[src/rtl/fetch_controller.sv]
//------------------------------------------------------------------------------
// fetch_controller: instruction fetch sequencer with a 2-entry decode queue.
// Optional macro FETCH_BOUNDS_CHECK_EN: out-of-range fetches become faulting NOPs.
// Revision: 1.0
//------------------------------------------------------------------------------
`default_nettype none

module fetch_controller #(
    parameter int                 XLEN      = 64,
    parameter logic [XLEN-1:0]    RESET_PC  = '0,
    parameter int                 MEM_BYTES = 1024
) (
    input  logic            clk,
    input  logic            rst_n,
    input  logic            fetch_en,
    output logic [XLEN-1:0] imem_addr,
    input  logic [31:0]     imem_instr,
    input  logic            redirect_valid,
    input  logic [XLEN-1:0] redirect_pc,
    output logic            out_valid,
    input  logic            out_ready,
    output logic [XLEN-1:0] out_pc,
    output logic [31:0]     out_instr,
    output logic            out_fault,
    output logic            busy
);

    localparam logic [31:0] NOP_INSTR = 32'h0000_0013;

    typedef struct packed {
        logic [XLEN-1:0] pc;
        logic [31:0]     instr;
        logic            fault;
    } entry_t;

    logic [XLEN-1:0] fetch_pc_q, fetch_pc_d;
    logic [XLEN-1:0] req_pc_q,   req_pc_d;
    logic            req_fault_q, req_fault_d;
    logic            inflight_q, inflight_d;
    logic            frozen_q,   frozen_d;
    logic [1:0]      count_q,    count_d;
    entry_t          ent_q [2];
    entry_t          ent_d [2];

    logic            w_deq;
    logic            w_enq;
    logic            w_issue;
    logic            w_oob;
    logic [2:0]      w_occ;
    entry_t          w_new;
    logic [33:0]     w_unused_cfg;

`ifdef FETCH_BOUNDS_CHECK_EN
    assign w_oob = fetch_pc_q > (XLEN'(MEM_BYTES) - XLEN'(4));
`else
    assign w_oob = 1'b0;
`endif

    // Low redirect bits are forced to zero; MEM_BYTES only matters with bounds checking.
    assign w_unused_cfg = {redirect_pc[1:0], 32'(MEM_BYTES)};

    assign imem_addr = fetch_pc_q;
    assign out_valid = (count_q != 2'd0);
    assign out_pc    = ent_q[0].pc;
    assign out_instr = ent_q[0].instr;
    assign out_fault = ent_q[0].fault;
    assign busy      = (count_q != 2'd0) | inflight_q;

    always_comb begin
        w_deq   = out_valid & out_ready;
        w_enq   = inflight_q & ~redirect_valid;
        // Slots committed after this cycle: deq implies count>=1, so no underflow.
        w_occ   = {1'b0, count_q} + {2'b00, inflight_q} - {2'b00, w_deq};
        w_issue = fetch_en & ~redirect_valid & ~frozen_q & (w_occ < 3'd2);

        w_new.pc    = req_pc_q;
        w_new.instr = req_fault_q ? NOP_INSTR : imem_instr;
        w_new.fault = req_fault_q;
    end

    always_comb begin
        fetch_pc_d  = fetch_pc_q;
        req_pc_d    = req_pc_q;
        req_fault_d = req_fault_q;
        inflight_d  = 1'b0;
        frozen_d    = frozen_q;

        if (redirect_valid) begin
            fetch_pc_d = {redirect_pc[XLEN-1:2], 2'b00};
            frozen_d   = 1'b0;
        end else if (w_issue) begin
            inflight_d  = 1'b1;
            req_pc_d    = fetch_pc_q;
            req_fault_d = w_oob;
            if (w_oob) begin
                frozen_d = 1'b1;
            end else begin
                fetch_pc_d = fetch_pc_q + XLEN'(4);
            end
        end
    end

    // Head is always slot 0; a dequeue shifts slot 1 down before the tail write.
    always_comb begin
        ent_d   = ent_q;
        count_d = count_q;

        if (redirect_valid) begin
            count_d = 2'd0;
        end else begin
            if (w_deq) begin
                ent_d[0] = ent_q[1];
                count_d  = count_q - 2'd1;
            end
            if (w_enq) begin
                ent_d[count_d[0]] = w_new;
                count_d           = count_d + 2'd1;
            end
        end
    end

    always_ff @(posedge clk or negedge rst_n) begin
        if (!rst_n) begin
            fetch_pc_q  <= RESET_PC;
            req_pc_q    <= '0;
            req_fault_q <= 1'b0;
            inflight_q  <= 1'b0;
            frozen_q    <= 1'b0;
            count_q     <= 2'd0;
            ent_q[0]    <= '0;
            ent_q[1]    <= '0;
        end else begin
            fetch_pc_q  <= fetch_pc_d;
            req_pc_q    <= req_pc_d;
            req_fault_q <= req_fault_d;
            inflight_q  <= inflight_d;
            frozen_q    <= frozen_d;
            count_q     <= count_d;
            ent_q[0]    <= ent_d[0];
            ent_q[1]    <= ent_d[1];
        end
    end

endmodule

`default_nettype wire

[config.mk]
export PLATFORM = asap7
export DESIGN_NAME = fetch_controller
export DESIGN_NICKNAME = d
export VERILOG_FILES = /design/src/rtl/fetch_controller.sv
export SDC_FILE = /design/constraint.sdc
export NUM_CORES = 1
export LEC_CHECK = 0
export BUFFER_PORTS_ARGS = -buffer_cell BUFx2_ASAP7_75t_R
export CAP_MARGIN = 5
export CELL_PAD_IN_SITES_DETAIL_PLACEMENT = 1
export CELL_PAD_IN_SITES_GLOBAL_PLACEMENT = 2
export CORE_AREA = 0.5 0.5 27.3 27.5
export CORNER = WC
export CTS_CLUSTER_SIZE = 25
export DETAILED_ROUTE_END_ITERATION = 8
export DIE_AREA = 0 0 27.8 28
export GPL_TIMING_DRIVEN = 1
export PLACE_DENSITY_LB_ADDON = 0.1
export REMOVE_ABC_BUFFERS = 1
export SETUP_SLACK_MARGIN = 40.0
export SYNTH_ARGS = -nofsm -noshare
export SYNTH_HDL_FRONTEND = slang
export SYNTH_SLANG_ARGS = --single-unit
[constraint.sdc]
# times in ps, capacitances in fF
create_clock -name clk -period 460 [get_ports clk]
set_input_delay 46 -clock clk [delete_from_list [all_inputs] [get_ports clk]]
set_output_delay 46 -clock clk [all_outputs]
set_load 10 [all_outputs]
[asap7_excerpts/config.mk]
# Some lines of asap7/config.mk
# The design's config.mk overrides what is set with ?=.
export DONT_USE_CELLS          = *x1p*_ASAP7* *xp*_ASAP7*
export DONT_USE_CELLS          += SDF* ICG*
export PLACE_DENSITY ?= 0.60
export MIN_ROUTING_LAYER       ?= M2
export MIN_CLK_ROUTING_LAYER   ?= M4
export MAX_ROUTING_LAYER       ?= M7
[asap7_excerpts/tech.lef]
# Some lines of asap7/lef/asap7_tech_1x_201209.lef
LAYER M2
  TYPE ROUTING ;
  DIRECTION HORIZONTAL ;
  WIDTH 0.018 ;
  PITCH 0.045 0.036 ;
END M2
LAYER M3
  TYPE ROUTING ;
  DIRECTION VERTICAL ;
  PITCH 0.036 ;
  WIDTH 0.018 ;
END M3
LAYER M4
  TYPE ROUTING ;
  DIRECTION HORIZONTAL ;
  PITCH 0.048 ;
  WIDTH 0.024 ;
END M4
LAYER M5
  TYPE ROUTING ;
  DIRECTION VERTICAL ;
  PITCH 0.048 ;
  WIDTH 0.024 ;
END M5
LAYER M6
  TYPE ROUTING ;
  DIRECTION HORIZONTAL ;
  PITCH 0.064 ;
  WIDTH 0.032 ;
END M6
LAYER M7
  TYPE ROUTING ;
  DIRECTION VERTICAL ;
  PITCH 0.064 ;
  WIDTH 0.032 ;
  TYPE ROUTING ;
  DIRECTION VERTICAL ;
END M7
# Some lines of asap7/lef/asap7sc7p5t_28_R_1x_220121a.lef
SITE asap7sc7p5t
  CLASS CORE ;
  SIZE 0.054 BY 0.270 ;
END asap7sc7p5t
[asap7_excerpts/setRC.tcl]
# Some lines of asap7/setRC.tcl
# Resistance in kohm and capacitance in fF, per um of wire. Final timing uses extracted values instead.
set_layer_rc -layer M2 -resistance 4.62311E-02 -capacitance 1.84542E-01
set_layer_rc -layer M3 -resistance 3.63251E-02 -capacitance 1.53955E-01
set_layer_rc -layer M4 -resistance 2.03083E-02 -capacitance 1.89434E-01
set_layer_rc -layer M5 -resistance 1.93005E-02 -capacitance 1.71593E-01
set_layer_rc -layer M6 -resistance 1.18619E-02 -capacitance 1.76146E-01
set_layer_rc -layer M7 -resistance 1.25311E-02 -capacitance 1.47030E-01
set_wire_rc -signal -resistance 3.23151E-02 -capacitance 1.73323E-01
set_wire_rc -clock -resistance 5.13971E-02 -capacitance 1.44549E-01
[asap7_excerpts/cells.lib]
/* Parts of the Liberty data used for synthesis and timing (excerpt, values as in the source).
   Cells: for some kinds of gate, the type with the most total area after synthesis (run 1). It also
   covers part of the worst setup path after synthesis (run 1). Delay tables are given for some arcs
   of that path, cut to the rows and columns near its slews and loads. Where several tables fit an
   arc's edges, the slowest sets its delay; tables that set no delay on this path are left out.
   Units and nominal conditions, the same in each file, are given once. Other cells, attributes and
   tables are omitted. */
/* asap7/lib/NLDM/asap7sc7p5t_AO_RVT_SS_nldm_211120.lib.gz */
library (asap7sc7p5t_AO_RVT_SS_nldm_211120) {
  delay_model : table_lookup;
  capacitive_load_unit (1,ff);
  leakage_power_unit : "1pW";
  time_unit : "1ps";
  voltage_unit : "1V";
  nom_temperature : 100;
  nom_voltage : 0.63;
  operating_conditions (PVT_0P63V_100C) {
    process : 1;
    temperature : 100;
    voltage : 0.63;
  }
  cell (AO21x1_ASAP7_75t_R) {
    area : 0.08748;
    leakage_power () {
      value : 1595.57;
    }
    pin (Y) {
      direction : output;
      function : "(A1 * A2) + (B)";
      max_capacitance : 46.08;
    }
    pin (A1) {
      direction : input;
      capacitance : 0.514506;
    }
    pin (A2) {
      direction : input;
      capacitance : 0.528252;
    }
    pin (B) {
      direction : input;
      capacitance : 0.529141;
    }
  }
}
/* asap7/lib/NLDM/asap7sc7p5t_INVBUF_RVT_SS_nldm_220122.lib.gz */
library (asap7sc7p5t_INVBUF_RVT_SS_nldm_211120) {
  lu_table_template (delay_template_7x7_x1) {
    variable_1 : input_net_transition;
    variable_2 : total_output_net_capacitance;
  }
  cell (BUFx2_ASAP7_75t_R) {
    area : 0.0729;
    leakage_power () {
      value : 1885.9;
    }
    pin (Y) {
      direction : output;
      function : "A";
      max_capacitance : 92.16;
    }
    pin (A) {
      direction : input;
      capacitance : 0.5065;
    }
  }
  cell (BUFx6f_ASAP7_75t_R) {
    area : 0.1458;
    pin (Y) {
      direction : output;
      function : "A";
      max_capacitance : 184.32;
      timing () {
        related_pin : "A";
        timing_sense : positive_unate;
        timing_type : combinational;
        cell_fall (delay_template_7x7_x1) {
          index_1 ("20, 40");
          index_2 ("2.88, 5.76, 11.52, 23.04");
          values ( \
            "28.8082, 32.1925, 37.8381, 47.8333", \
            "35.6888, 39.0962, 44.7122, 54.6717" \
          );
        }
      }
    }
    pin (A) {
      direction : input;
      capacitance : 1.11924;
    }
  }
}
/* asap7/lib/NLDM/asap7sc7p5t_OA_RVT_SS_nldm_211120.lib.gz */
library (asap7sc7p5t_OA_RVT_SS_nldm_211120) {
  lu_table_template (delay_template_7x7_x1) {
    variable_1 : input_net_transition;
    variable_2 : total_output_net_capacitance;
  }
  cell (OA221x2_ASAP7_75t_R) {
    area : 0.23328;
    pin (Y) {
      direction : output;
      function : "(A1 * B1 * C) + (A1 * B2 * C) + (A2 * B1 * C) + (A2 * B2 * C)";
      max_capacitance : 92.16;
      timing () {
        related_pin : "C";
        timing_sense : positive_unate;
        timing_type : combinational;
        when : "(A1 * !A2 * B1 * !B2)";
        cell_fall (delay_template_7x7_x1) {
          index_1 ("20, 40");
          index_2 ("1.44, 2.88");
          values ( \
            "42.5983, 48.137", \
            "49.9341, 55.4622" \
          );
        }
      }
    }
    pin (A1) {
      direction : input;
      capacitance : 0.803396;
    }
    pin (A2) {
      direction : input;
      capacitance : 0.862698;
    }
    pin (B1) {
      direction : input;
      capacitance : 0.78509;
    }
    pin (B2) {
      direction : input;
      capacitance : 0.84716;
    }
    pin (C) {
      direction : input;
      capacitance : 0.839372;
    }
  }
}
/* asap7/lib/NLDM/asap7sc7p5t_SEQ_RVT_SS_nldm_220123.lib */
library (asap7sc7p5t_SEQ_RVT_SS_nldm_220123) {
  lu_table_template (delay_template_7x7) {
    variable_1 : input_net_transition;
    variable_2 : total_output_net_capacitance;
  }
  cell (DFFASRHQNx1_ASAP7_75t_R) {
    area : 0.37908;
    leakage_power () {
      value : 4004.39;
    }
    pin (QN) {
      direction : output;
      function : "IQN";
      max_capacitance : 46.08;
      timing () {
        related_pin : "CLK";
        timing_sense : non_unate;
        timing_type : rising_edge;
        cell_fall (delay_template_7x7) {
          index_1 ("5, 10");
          index_2 ("2.88, 5.76");
          values ( \
            "103.894, 124.444", \
            "105.75, 126.286" \
          );
        }
      }
    }
    pin (CLK) {
      direction : input;
      capacitance : 0.433982;
    }
    pin (D) {
      direction : input;
      capacitance : 0.527811;
    }
    pin (RESETN) {
      direction : input;
      capacitance : 0.704025;
    }
    pin (SETN) {
      direction : input;
      capacitance : 1.02641;
    }
    ff (IQN,IQNN) {
      clear : "!SETN";
      clocked_on : "CLK";
      next_state : "!D";
      preset : "!RESETN";
    }
  }
}
/* asap7/lib/NLDM/asap7sc7p5t_SIMPLE_RVT_SS_nldm_211120.lib.gz */
library (asap7sc7p5t_SIMPLE_RVT_SS_nldm_211120) {
  lu_table_template (delay_template_7x7_x1) {
    variable_1 : input_net_transition;
    variable_2 : total_output_net_capacitance;
  }
  cell (OR3x1_ASAP7_75t_R) {
    area : 0.08748;
    pin (Y) {
      direction : output;
      function : "(A) + (B) + (C)";
      max_capacitance : 46.08;
      timing () {
        related_pin : "B";
        timing_sense : positive_unate;
        timing_type : combinational;
        cell_fall (delay_template_7x7_x1) {
          index_1 ("40, 80");
          index_2 ("1.44, 2.88");
          values ( \
            "55.5064, 64.4964", \
            "63.2275, 72.5394" \
          );
        }
      }
    }
    pin (A) {
      direction : input;
      capacitance : 0.549179;
    }
    pin (B) {
      direction : input;
      capacitance : 0.510903;
    }
    pin (C) {
      direction : input;
      capacitance : 0.511424;
    }
  }
  cell (OR5x1_ASAP7_75t_R) {
    area : 0.11664;
    pin (Y) {
      direction : output;
      function : "(A) + (B) + (C) + (D) + (E)";
      max_capacitance : 46.08;
      timing () {
        related_pin : "C";
        timing_sense : positive_unate;
        timing_type : combinational;
        cell_fall (delay_template_7x7_x1) {
          index_1 ("20, 40");
          index_2 ("1.44, 2.88, 5.76");
          values ( \
            "77.1945, 88.3659, 106.487", \
            "80.5999, 91.7795, 109.844" \
          );
        }
      }
    }
    pin (A) {
      direction : input;
      capacitance : 0.483058;
    }
    pin (B) {
      direction : input;
      capacitance : 0.434739;
    }
    pin (C) {
      direction : input;
      capacitance : 0.433194;
    }
    pin (D) {
      direction : input;
      capacitance : 0.434474;
    }
    pin (E) {
      direction : input;
      capacitance : 0.47167;
    }
  }
}
**Use of the excerpt's cells after synthesis (run 1)**

Instances and area:

| library cell | count | area (µm²) |
|---|---|---|
| DFFASRHQNx1 | 318 | 120.547 |
| AO21x1 | 230 | 20.120 |
| BUFx2 | 215 | 15.674 |
| OR3x1 | 51 | 4.461 |
| OR5x1 | 19 | 2.216 |
| OA221x2 | 4 | 0.933 |
| BUFx6f | 1 | 0.146 |
| other types (27) | 992 | 84.695 |
| all cells | 1830 | 248.793 |

**Worst setup path after synthesis (run 1), arc by arc**

No wires, ideal clock.

- Kind: reg2reg
- Launch clock arrival: 0.0 ps

Arcs:

| library cell | pins | edge in and out | input transition (ps) | fanout | output load (fF) | arc delay (ps) | arrival at the output (ps) |
|---|---|---|---|---|---|---|---|
| DFFASRHQNx1 | CLK->QN | rise->fall | 0.0 | 6 | 3.54 | 106.8 | 106.8 |
| OR5x1 | A->Y | fall->fall | 66.3 | 2 | 1.14 | 75.5 | 182.3 |
| BUFx3 | A->Y | fall->fall | 31.3 | 10 | 6.54 | 44.4 | 226.7 |
| OR5x1 | C->Y | fall->fall | 29.1 | 3 | 2.22 | 84.8 | 311.5 |
| OR3x1 | B->Y | fall->fall | 42.5 | 2 | 1.64 | 57.3 | 368.7 |
| BUFx6f | A->Y | fall->fall | 28.4 | 10 | 6.53 | 35.8 | 404.6 |
| OR5x1 | D->Y | fall->fall | 18.5 | 1 | 0.84 | 73.5 | 478.1 |
| OA221x2 | C->Y | fall->fall | 27.9 | 1 | 0.52 | 42.0 | 520.1 |

- Arrival: 520.1 ps
- Data required time: 447.1 ps
- Slack: -72.9 ps

==> out/summary.txt, run 1 <==
Final period util - 111%
worst skew pair latency - 131 ps
H-tree Lvls - 1
GRT Resource Usage Total - 11.3%
CTS Buffer Depth - 3
first-pass GRT wire length - 11.1 mm
achievable frequency - 1970 MHz
fin. max-slew vios - 0
Main synth FF type - DFFASRHQNx1
DR vias - 20,300
Filler Cells Inserted - 4,806
maximum vdd drop - 4.33 mV
Root Driver - BUFx8
Final nets - 2,839
crit-path max FO - 10
CTS tree - done
clock sinks - 318
DP Wirelength - 4.81 mm
max_cap viols - 0
type of origin of the critical path - flip-flop
cell count after placement - 2,628
Routed WL - 7.71 mm
storage element area - 121 µm²
Crit path arrival time - 601 ps
final setup margin - -48.4 ps
synthesis warning total - 1
CTS Buf Count - 21
share of post-route cells with drive strength above 1 - 47.1%
mean post-synth cell area - 0.136 µm²
CTS clk-pin slew, worst paths - 27 ps
antenna viol nets, final - 0
Final Setup Violations - 154
Synth top area share - 48.5%
most numerous cell in the Yosys netlist - INVx1
Critical Path RT - 553 ps
Antenna Cells - 0
Post-Syn Instances - 1,830
pre-CTS WS - -39.8 ps
synthesis-to-layout area growth - 39.6%
drt pass-1 iters - 4
routed vias/inst - 6.78
vias in the first global route - 19,200
worst hold path type - input port to flip-flop
Die Footprint - 778 µm²
Fin. Hold Viols - 0
Slew headroom - 29.5%
Post-DP Area - 289 µm²
Slew @ Worst Pin - 225 ps
sequential fraction of the synthesis area - 48.5%
failing checks - negative setup slack
Yosys top cell by area - DFFASRHQNx1
Design Area, Final - 347 µm²
Power Dens Cells - 6940 nW/µm²
setup TNS - -1722 ps
Hold Worst Slack - 7.09 ps
Area contributors post-synth - DFFASRHQNx1 48%, AO21x1 8.1%, BUFx2 6.3%, NAND2x1 6.0%, INVx1 5.7%
Period minus WS final - 508 ps
Remaining Overflow, GRT - 0
Die Wd - 27.8 µm
RSZ-0062 raised after global routing - yes
fin cells - 3,000
Synth cell types - 34
port buffer count - 259
post-synthesis async set-or-reset flop share - 100%
largest net degree at the start of global routing - 65
status - finished, violations left
Starting Density - 34.8%
Core ar. - 714 µm²
RD Place Congestion - 0.566
wire per inst - 2.57 µm
Clock Skews - 13.6 ps
I/O pin cnt - 264
DIE HEIGHT - 28 µm
Commonest cells post-synth - 323 x INVx1, 318 x DFFASRHQNx1, 230 x AO21x1
Synth Cell Area - 249 µm²
multi-input logic area - 104 µm²
Leakage - 3950 nW
1st-iter DRT viols - 472
crit path capture type - flip-flop
Rows - 99
FF+latch count, synth - 318
DRC violation count after routing - 0
Crit Path Class - flip-flop to flip-flop
-- state kept, by name, indices dropped and copies added (netlist names) --
name,count
ent_q,95
imem_addr,62
out_instr,32
req_pc_q,62
inflight_q,1
out_fault,1
out_pc,63
count_q,2
-- cell type report --
type,instances,area share (%)
clock buffer,33,2.32
clock inverter,4,0.101
inverter,323,4.21
multi-input combinational,970,30.1
sequential,318,34.7
tap,248,2.08
tie,320,4.03
timing repair buffer,784,22.5
-- critical path, stage by stage (launching register included) --
cell,delay (ps)
DFFASRHQNx1,93
OR5x1,108
OR5x1,79
OR3x1,53
BUFx6f,35
BUFx2,38
NOR3x1,23
OA221x2,38
-- power by group --
group | switching (mW) | internal, mW | total (mW)
combinational | 0.572 | 0.422 | 0.997
clock | 0.238 | 0.286 | 0.524
sequential | 0.0968 | 0.793 | 0.890
total | 0.907 | 1.50 | 2.41
-- per-stage QoR --
stage | total power, mW | utilization (%)
2_1_floorplan | 1.60 | -
3_5_place_dp | 1.79 | 40.5
4_1_cts | 2.39 | 46.7
5_1_grt | 2.49 | 48.6
3_3_place_gp | 1.78 | 40.5
6_report | 2.41 | 48.6
-- layer usage --
metal	wire length, µm	part of all wire (%)	up-vias	GRT usage [%]
M7	0	0	-	0
M6	0	0	0	0
M5	141	1.8	0	1.44
M4	581	7.5	185	1.61
M3	3960	51	968	24.7
M2	3030	39	11800	27.3
M1	-	-	7367	-
-- layout by cell type, fill, tap and decap left out, drive strengths merged, types with 20 or more instances in the layout --
cell	n
BUF	817
INV	327
DFFASRHQN	318
TIEHI	318
AO21	230
NAND2	170
OA21	136
OA211	100
AND2	79
OR4	51
OR3	51
OAI21	20
XNOR2	20
-- kinds of logic (layout without fill, tap and decap cells) --
group	count (synthesis)	count (layout)	synth area share, %
AO/OA/AOI/OAI	522	522	22.1
XOR/XNOR	21	21	1.35
buffers and inverters	540	1144	12.1
flip-flops	318	318	48.5
other	2	320	0.0352
AND/OR/NAND/NOR	427	427	16.0
-- worst paths after layout --
kind	from	endpoint	slack (ps)	cells past startpoint
max	imem_addr[2]$_DFFE_PN0P_	imem_addr[60]$_DFFE_PN0P_	-48	7
min	redirect_pc[38]	imem_addr[38]$_DFFE_PN0P_	7	4
max reg2reg	imem_addr[2]$_DFFE_PN0P_	imem_addr[60]$_DFFE_PN0P_	-48	7
min reg2reg	req_pc_q[40]$_DFFE_PN0P_	ent_q[73]$_DFFE_PN0P_	95	2
max in group asynchronous	rst_n	out_instr[1]$_DFFE_PN0P_	371	4
min in group asynchronous	rst_n	req_pc_q[34]$_DFFE_PN0P_	19	4
-- timing repair --
action                                  CTS  global route
setup buffers                            34            25
endpoints found under the setup margin  288           349
gates cloned                             33            13
hold endpoints to repair                179             2
pin swaps                               138            72
hold buffers                            228             2
(Power assumes the default switching activity.)
==> run 2, diff against run 1 <==
--- a/config.mk
+++ b/config.mk
@@ -18,2 +18,3 @@
 export PLACE_DENSITY_LB_ADDON = 0.1
+export RECOVER_POWER = 25
 export REMOVE_ABC_BUFFERS = 1
@@ -23 +24,2 @@
 export SYNTH_SLANG_ARGS = --single-unit
+export TNS_END_PERCENT = 10
--- a/constraint.sdc
+++ b/constraint.sdc
@@ -4,2 +4,2 @@
 set_output_delay 46 -clock clk [all_outputs]
-set_load 10 [all_outputs]
+set_load 5 [all_outputs]
==> out/summary.txt, run 2 (synthesis results as in run 1) <==
status - finished, violations left
Antenna Cells - 0 (unchanged)
worst r2r src - imem_addr[6]$_DFFE_PN0P_
routed vias/inst - 6.72 (-0.84%)
worst hold path type - input port to flip-flop
synthesis-to-layout area growth - 31.6%
Final Core Density - 45.8% (-2.8 points)
type of origin of the critical path - flip-flop
Root Driver - BUFx8
I/O pin cnt - 264 (unchanged)
share of post-route cells with drive strength above 1 - 45.8% (-1.3 points)
Final period util - 109% (-1.2 points)
largest net degree at the start of global routing - 67 (+3.1%)
Final nets - 2,735 (-3.7%)
maximum vdd drop - 3.39 mV (-22%)
Final Setup Violations - 47 (-69%)
vias in the first global route - 18,900 (-1.5%)
crit-path max cell delay - 106 ps (-3 ps)
M4 WL post-DR - 440 µm (-24%)
failing checks - max-slew violations, negative setup slack
Crit path arrival time - 615 ps (+14 ps)
Slew @ Worst Pin - 446 ps (+221 ps)
Routed WL - 6.93 mm (-10%)
CTS tree - done
crit path capture type - flip-flop
max_cap viols - 0 (unchanged)
Starting Density - 34.8% (unchanged)
DR vias - 19,500 (-4.3%)
DRC violation count after routing - 0 (unchanged)
critical-path cell list - OR5x1 > OR5x1 > OR3x1 > BUFx6f > OR5x1 > OA221x2
CP delay by family, top - simple AND/OR/NAND/NOR gates
max FFs per register - 95 (unchanged)
Power Dens Cells - 6760 nW/µm² (-2.6%)
Hold Worst Slack - 6.74 ps (-0.348 ps)
clock sinks - 318 (unchanged)
Die Footprint - 778 µm² (unchanged)
wire per inst - 2.39 µm (-6.9%)
first-pass GRT wire length - 10.5 mm (-5.3%)
Die Wd - 27.8 µm (unchanged)
port buffer count - 259 (unchanged)
antenna viol nets, final - 0 (unchanged)
H-tree Lvls - 1 (unchanged)
crit-path max FO - 10 (unchanged)
final setup margin - -42.9 ps (+5.50 ps)
RSZ-0062 raised after global routing - yes
worst skew pair latency - 132 ps (about the same)
GRT Resource Usage Total - 10.6% (-0.79 points)
CTS Buffer Depth - 3 (unchanged)
Rows - 99 (unchanged)
fin cells - 2,896 (-3.5%)
RD Place Congestion - 0.559 (-1.1%)
CTS clk-pin slew, worst paths - 26 ps (about the same)
drt pass-1 iters - 4 (unchanged)
worst setup path startpoint - imem_addr[6]$_DFFE_PN0P_
Core ar. - 714 µm² (unchanged)
Most Frequent Cell on Critical Path - OR5x1
Fin. Hold Viols - 0 (unchanged)
achievable frequency - 1990 MHz (+1.1%)
Crit Path Class - flip-flop to flip-flop
cell count after placement - 2,622 (-0.23%)
Clock Skews - 14.6 ps (+0.934 ps)
Most flops, register - ent_q
CP bufs+invs - 1 (-1)
M2 wire length - 2.87 mm (-5.3%)
DP Wirelength - 4.79 mm (-0.42%)
Period minus WS final - 503 ps (-5.50 ps)
CTS Buf Count - 20 (-4.8%)
Leakage - 3260 nW (-17%)
Critical Path RT - 573 ps (+20 ps)
Filler Cells Inserted - 4,781 (-0.52%)
fin. max-slew vios - 211 (+211)
DIE HEIGHT - 28 µm (unchanged)
most frequent cells in the layout - 579 x BUFx2, 318 x DFFASRHQNx1, 318 x TIEHIx1
Slew headroom - -39.4% (-69 points)
1st-iter DRT viols - 349 (-26%)
Crit-path slowest cell - OR5x1
Remaining Overflow, GRT - 0 (unchanged)
Min-Delay Startpoint - redirect_pc[41]
commonest non-fill, non-tap cell in the layout - BUFx2
M3 wire length - 3.48 mm (-12%)
[run 2: tightest hold or removal path: stages]
cell	delay [ps]
BUFx2	23
BUFx2	29
OA21x2	37
AO21x1	26
[run 2: layout make-up]
| cell class | count | area (µm²) | area share (%) |
|---|---|---|---|
| clock inverters | 7 | 0.889 | 0.272 |
| flip-flops and latches | 318 | 121 | 36.8 |
| repair buffers | 681 | 56.7 | 17.3 |
| multi-input cells | 970 | 106 | 32.4 |
| inverters | 323 | 14.4 | 4.40 |
| tie cells | 320 | 14.0 | 4.28 |
| clock buffers | 29 | 7.45 | 2.28 |
| well taps | 248 | 7.23 | 2.21 |
[run 2: repair_timing]
| item | 4_1_cts | 5_1_grt |
|---|---|---|
| gates resized for setup | 170 | 119 |
| hold endpoints to repair | 158 | 5 |
| hold buffers | 226 | 5 |
| setup buffers | 4 | 3 |
| pin swaps | 83 | 164 |
| endpoints found under the setup margin | 288 | 331 |
[run 2: metal layers]
| metal | track usage [%] | part of all wire [%] | vias to the layer above |
|---|---|---|---|
| M1 | - | - | 7161 |
| M2 | 25.8 | 41 | 11300 |
| M3 | 22.3 | 50 | 808 |
| M4 | 1.85 | 6.3 | 173 |
| M5 | 1.40 | 1.9 | 0 |
| M6 | 0 | 0 | 0 |
| M7 | 0 | 0 | - |
[run 2: final timing paths]
check                                             to  cells after the start  slack [ps]
max                        imem_addr[60]$_DFFE_PN0P_                      6         -43
min                        imem_addr[41]$_DFFE_PN0P_                      4           7
max reg2reg                imem_addr[60]$_DFFE_PN0P_                      6         -43
min reg2reg                    ent_q[36]$_DFFE_PN0P_                      2          95
max in group asynchronous  out_instr[13]$_DFFE_PN0P_                      4         230
min in group asynchronous     out_pc[63]$_DFFE_PN0P_                      4          41
[run 2: power by group]
| group | total [mW] | internal (mW) | switching (mW) |
|---|---|---|---|
| Sequential | 0.899 | 0.793 | 0.105 |
| Clock | 0.512 | 0.271 | 0.241 |
| Combinational | 0.803 | 0.387 | 0.414 |
| Total | 2.21 | 1.45 | 0.761 |
[run 2: stage by stage]
step                      power (mW)  setup TNS [ps]  worst slack (ps)  instance area, µm²
after detailed placement        1.65            -760             -43.6                 289
final                           2.21            -868             -42.9                 327
after global routing            2.30           -1538             -56.4                 327
after floorplan                 1.46         -270177             -1489                 247
after CTS                       2.21            -743             -37.6                 322
after global placement          1.64            -657             -40.1                 289
==> run 3, diff against run 2 <==
--- a/constraint.sdc
+++ b/constraint.sdc
@@ -4,2 +4,2 @@
 set_output_delay 46 -clock clk [all_outputs]
-set_load 5 [all_outputs]
+set_load 1 [all_outputs]
==> out/summary.txt, run 3 (synthesis results as in run 1) <==
max_cap viols - 0 (unchanged)
wire per inst - 2.39 µm (about the same)
cell count after placement - 2,622 (unchanged)
I/O pin cnt - 264 (unchanged)
Crit path arrival time - 616 ps (about the same)
Most flops, register - ent_q
Final Core Density - 45.8% (about the same)
Slew headroom - -39.2% (+0.24 points)
Min-Delay Startpoint - redirect_pc[41]
RR Endpoint - imem_addr[60]$_DFFE_PN0P_
M4 GRT Util - 1.86% (+0.010 points)
failing checks - max-slew violations, negative setup slack
Final Setup Violations - 48 (+2.1%)
Core ar. - 714 µm² (unchanged)
DR vias - 19,500 (+0.23%)
vias in the first global route - 18,900 (-0.037%)
pre-CTS WS - -43.6 ps (unchanged)
CTS clk-pin slew, worst paths - 26 ps (about the same)
CTS Buffer Depth - 3 (unchanged)
share of post-route cells with drive strength above 1 - 45.9% (+0.11 points)
Root Driver - BUFx8
first-pass GRT wire length - 10.5 mm (about the same)
drt pass-1 iters - 4 (unchanged)
1st-iter DRT viols - 361 (+3.4%)
final setup margin - -43.4 ps (-0.452 ps)
CTS tree - done
maximum vdd drop - 3.37 mV (-0.61%)
FF-to-FF setup slack - -43 ps (about the same)
Slew @ Worst Pin - 445 ps (-0.756 ps)
Filler Cells Inserted - 4,783 (+0.042%)
worst setup path startpoint - imem_addr[6]$_DFFE_PN0P_
RD Place Congestion - 0.559 (unchanged)
Rows - 99 (unchanged)
most frequent cells in the layout - 606 x BUFx2, 318 x DFFASRHQNx1, 318 x TIEHIx1
achievable frequency - 1990 MHz (about the same)
clock sinks - 318 (unchanged)
RSZ-0062 raised after global routing - yes
gr busiest metal - M2
fin. max-slew vios - 211 (unchanged)
Crit Path Class - flip-flop to flip-flop
Period minus WS final - 503 ps (+0.452 ps)
Die Wd - 27.8 µm (unchanged)
CTS Buf Count - 20 (unchanged)
M3 usage - 22.3% (about the same)
Critical Path RT - 573 ps (about the same)
max FFs per register - 95 (unchanged)
Hold Path End - imem_addr[41]$_DFFE_PN0P_
port buffer count - 259 (unchanged)
M2 Use GR - 25.8% (about the same)
DRC violation count after routing - 0 (unchanged)
type of origin of the critical path - flip-flop
Antenna Cells - 0 (unchanged)
Worst R2R Path Depth - 6 (unchanged)
Routed WL - 6.93 mm (about the same)
crit path capture type - flip-flop
Power Dens Cells - 6410 nW/µm² (-5.3%)
Leakage - 3250 nW (-0.49%)
Remaining Overflow, GRT - 0 (unchanged)
H-tree Lvls - 1 (unchanged)
crit-path max FO - 10 (unchanged)
DP Wirelength - 4.79 mm (unchanged)
antenna viol nets, final - 0 (unchanged)
synthesis-to-layout area growth - 31.5% (about the same)
status - finished, violations left
Hold Path Depth - 4 (unchanged)
Fin. Hold Viols - 0 (unchanged)
Final nets - 2,735 (unchanged)
GRT Resource Usage Total - 10.6% (about the same)
worst r2r src - imem_addr[6]$_DFFE_PN0P_
DIE HEIGHT - 28 µm (unchanged)
commonest non-fill, non-tap cell in the layout - BUFx2
Die Footprint - 778 µm² (unchanged)
Final period util - 109% (about the same)
Starting Density - 34.8% (unchanged)
worst hold path type - input port to flip-flop
worst skew pair latency - 132 ps (about the same)
routed vias/inst - 6.74 (+0.23%)
Clock Skews - 14.4 ps (-0.159 ps)
fin cells - 2,896 (unchanged)
largest net degree at the start of global routing - 67 (unchanged)
-- run 3: changes by cell type in the layout (fill, tap and decap cells not counted) --
cell and change:
NAND2x2 +6, NAND2x1 -6, BUFx6f -4, BUFx2 +27, INVx1 +3, BUFx3 -23, INVx2 -3
-- run 3: timing repair --
item                       CTS  global route
hold buffers               226             5
setup buffers                4             3
pin swaps                   83           167
gates resized for setup    154           100
hold endpoints to repair   158             5
setup endpoints to repair  279           316
-- run 3: routing by layer --
layer | share of wire [%] | wire length (µm)
M7 | 0 | 0
M6 | 0 | 0
M5 | 1.9 | 133
M4 | 6.5 | 452
M3 | 50 | 3480
M2 | 41 | 2870
-- run 3: how the worst max path moves through the flow --
stage	to	slack, ps	cells after the start
floorplan	out_instr[0]$_DFFE_PN0P_	-1489	4
global placement	imem_addr[60]$_DFFE_PN0P_	-40	7
detailed placement	imem_addr[60]$_DFFE_PN0P_	-44	7
CTS	imem_addr[60]$_DFFE_PN0P_	-38	6
global route	imem_addr[60]$_DFFE_PN0P_	-56	6
finish	imem_addr[60]$_DFFE_PN0P_	-43	6
-- run 3: critical path, stage by stage (launching register included) --
cell and delay (ps):
DFFASRHQNx1 92, OR5x1 106, OR5x1 80, OR3x1 52
BUFx6f 35, OR5x1 76, OA221x2 44
-- run 3: final cells by class --
cell class                 count  area (µm²)  share of cell area (%)
clock buffer                  29        7.45                    2.28
multi-input combinational    970         107                    32.6
tap                          248        7.23                    2.21
sequential                   318         121                    36.9
timing repair buffer         681        56.1                    17.1
inverter                     323        14.3                    4.39
tie                          320        14.0                    4.28
clock inverter                 7       0.889                   0.272
-- run 3: where the power goes --
group / total (mW) / leakage, nW / internal, mW / switching (mW)
clock: 0.512 / 170 / 0.271 / 0.241
sequential: 0.901 / 777 / 0.793 / 0.107
combinational: 0.683 / 2300 / 0.382 / 0.299
total: 2.10 / 3250 / 1.45 / 0.647
-- run 3: metrics by stage --
stage	total power [mW]	cell area, µm²	setup TNS (ps)	hold slack (ps)
after CTS	2.09	322	-743	1.21
after detailed placement	1.53	289	-760	65.5
after global routing	2.18	327	-1535	0.702
after floorplan	1.34	247	-270176	17.8
final	2.10	327	-911	7.22
after global placement	1.52	289	-657	65.5
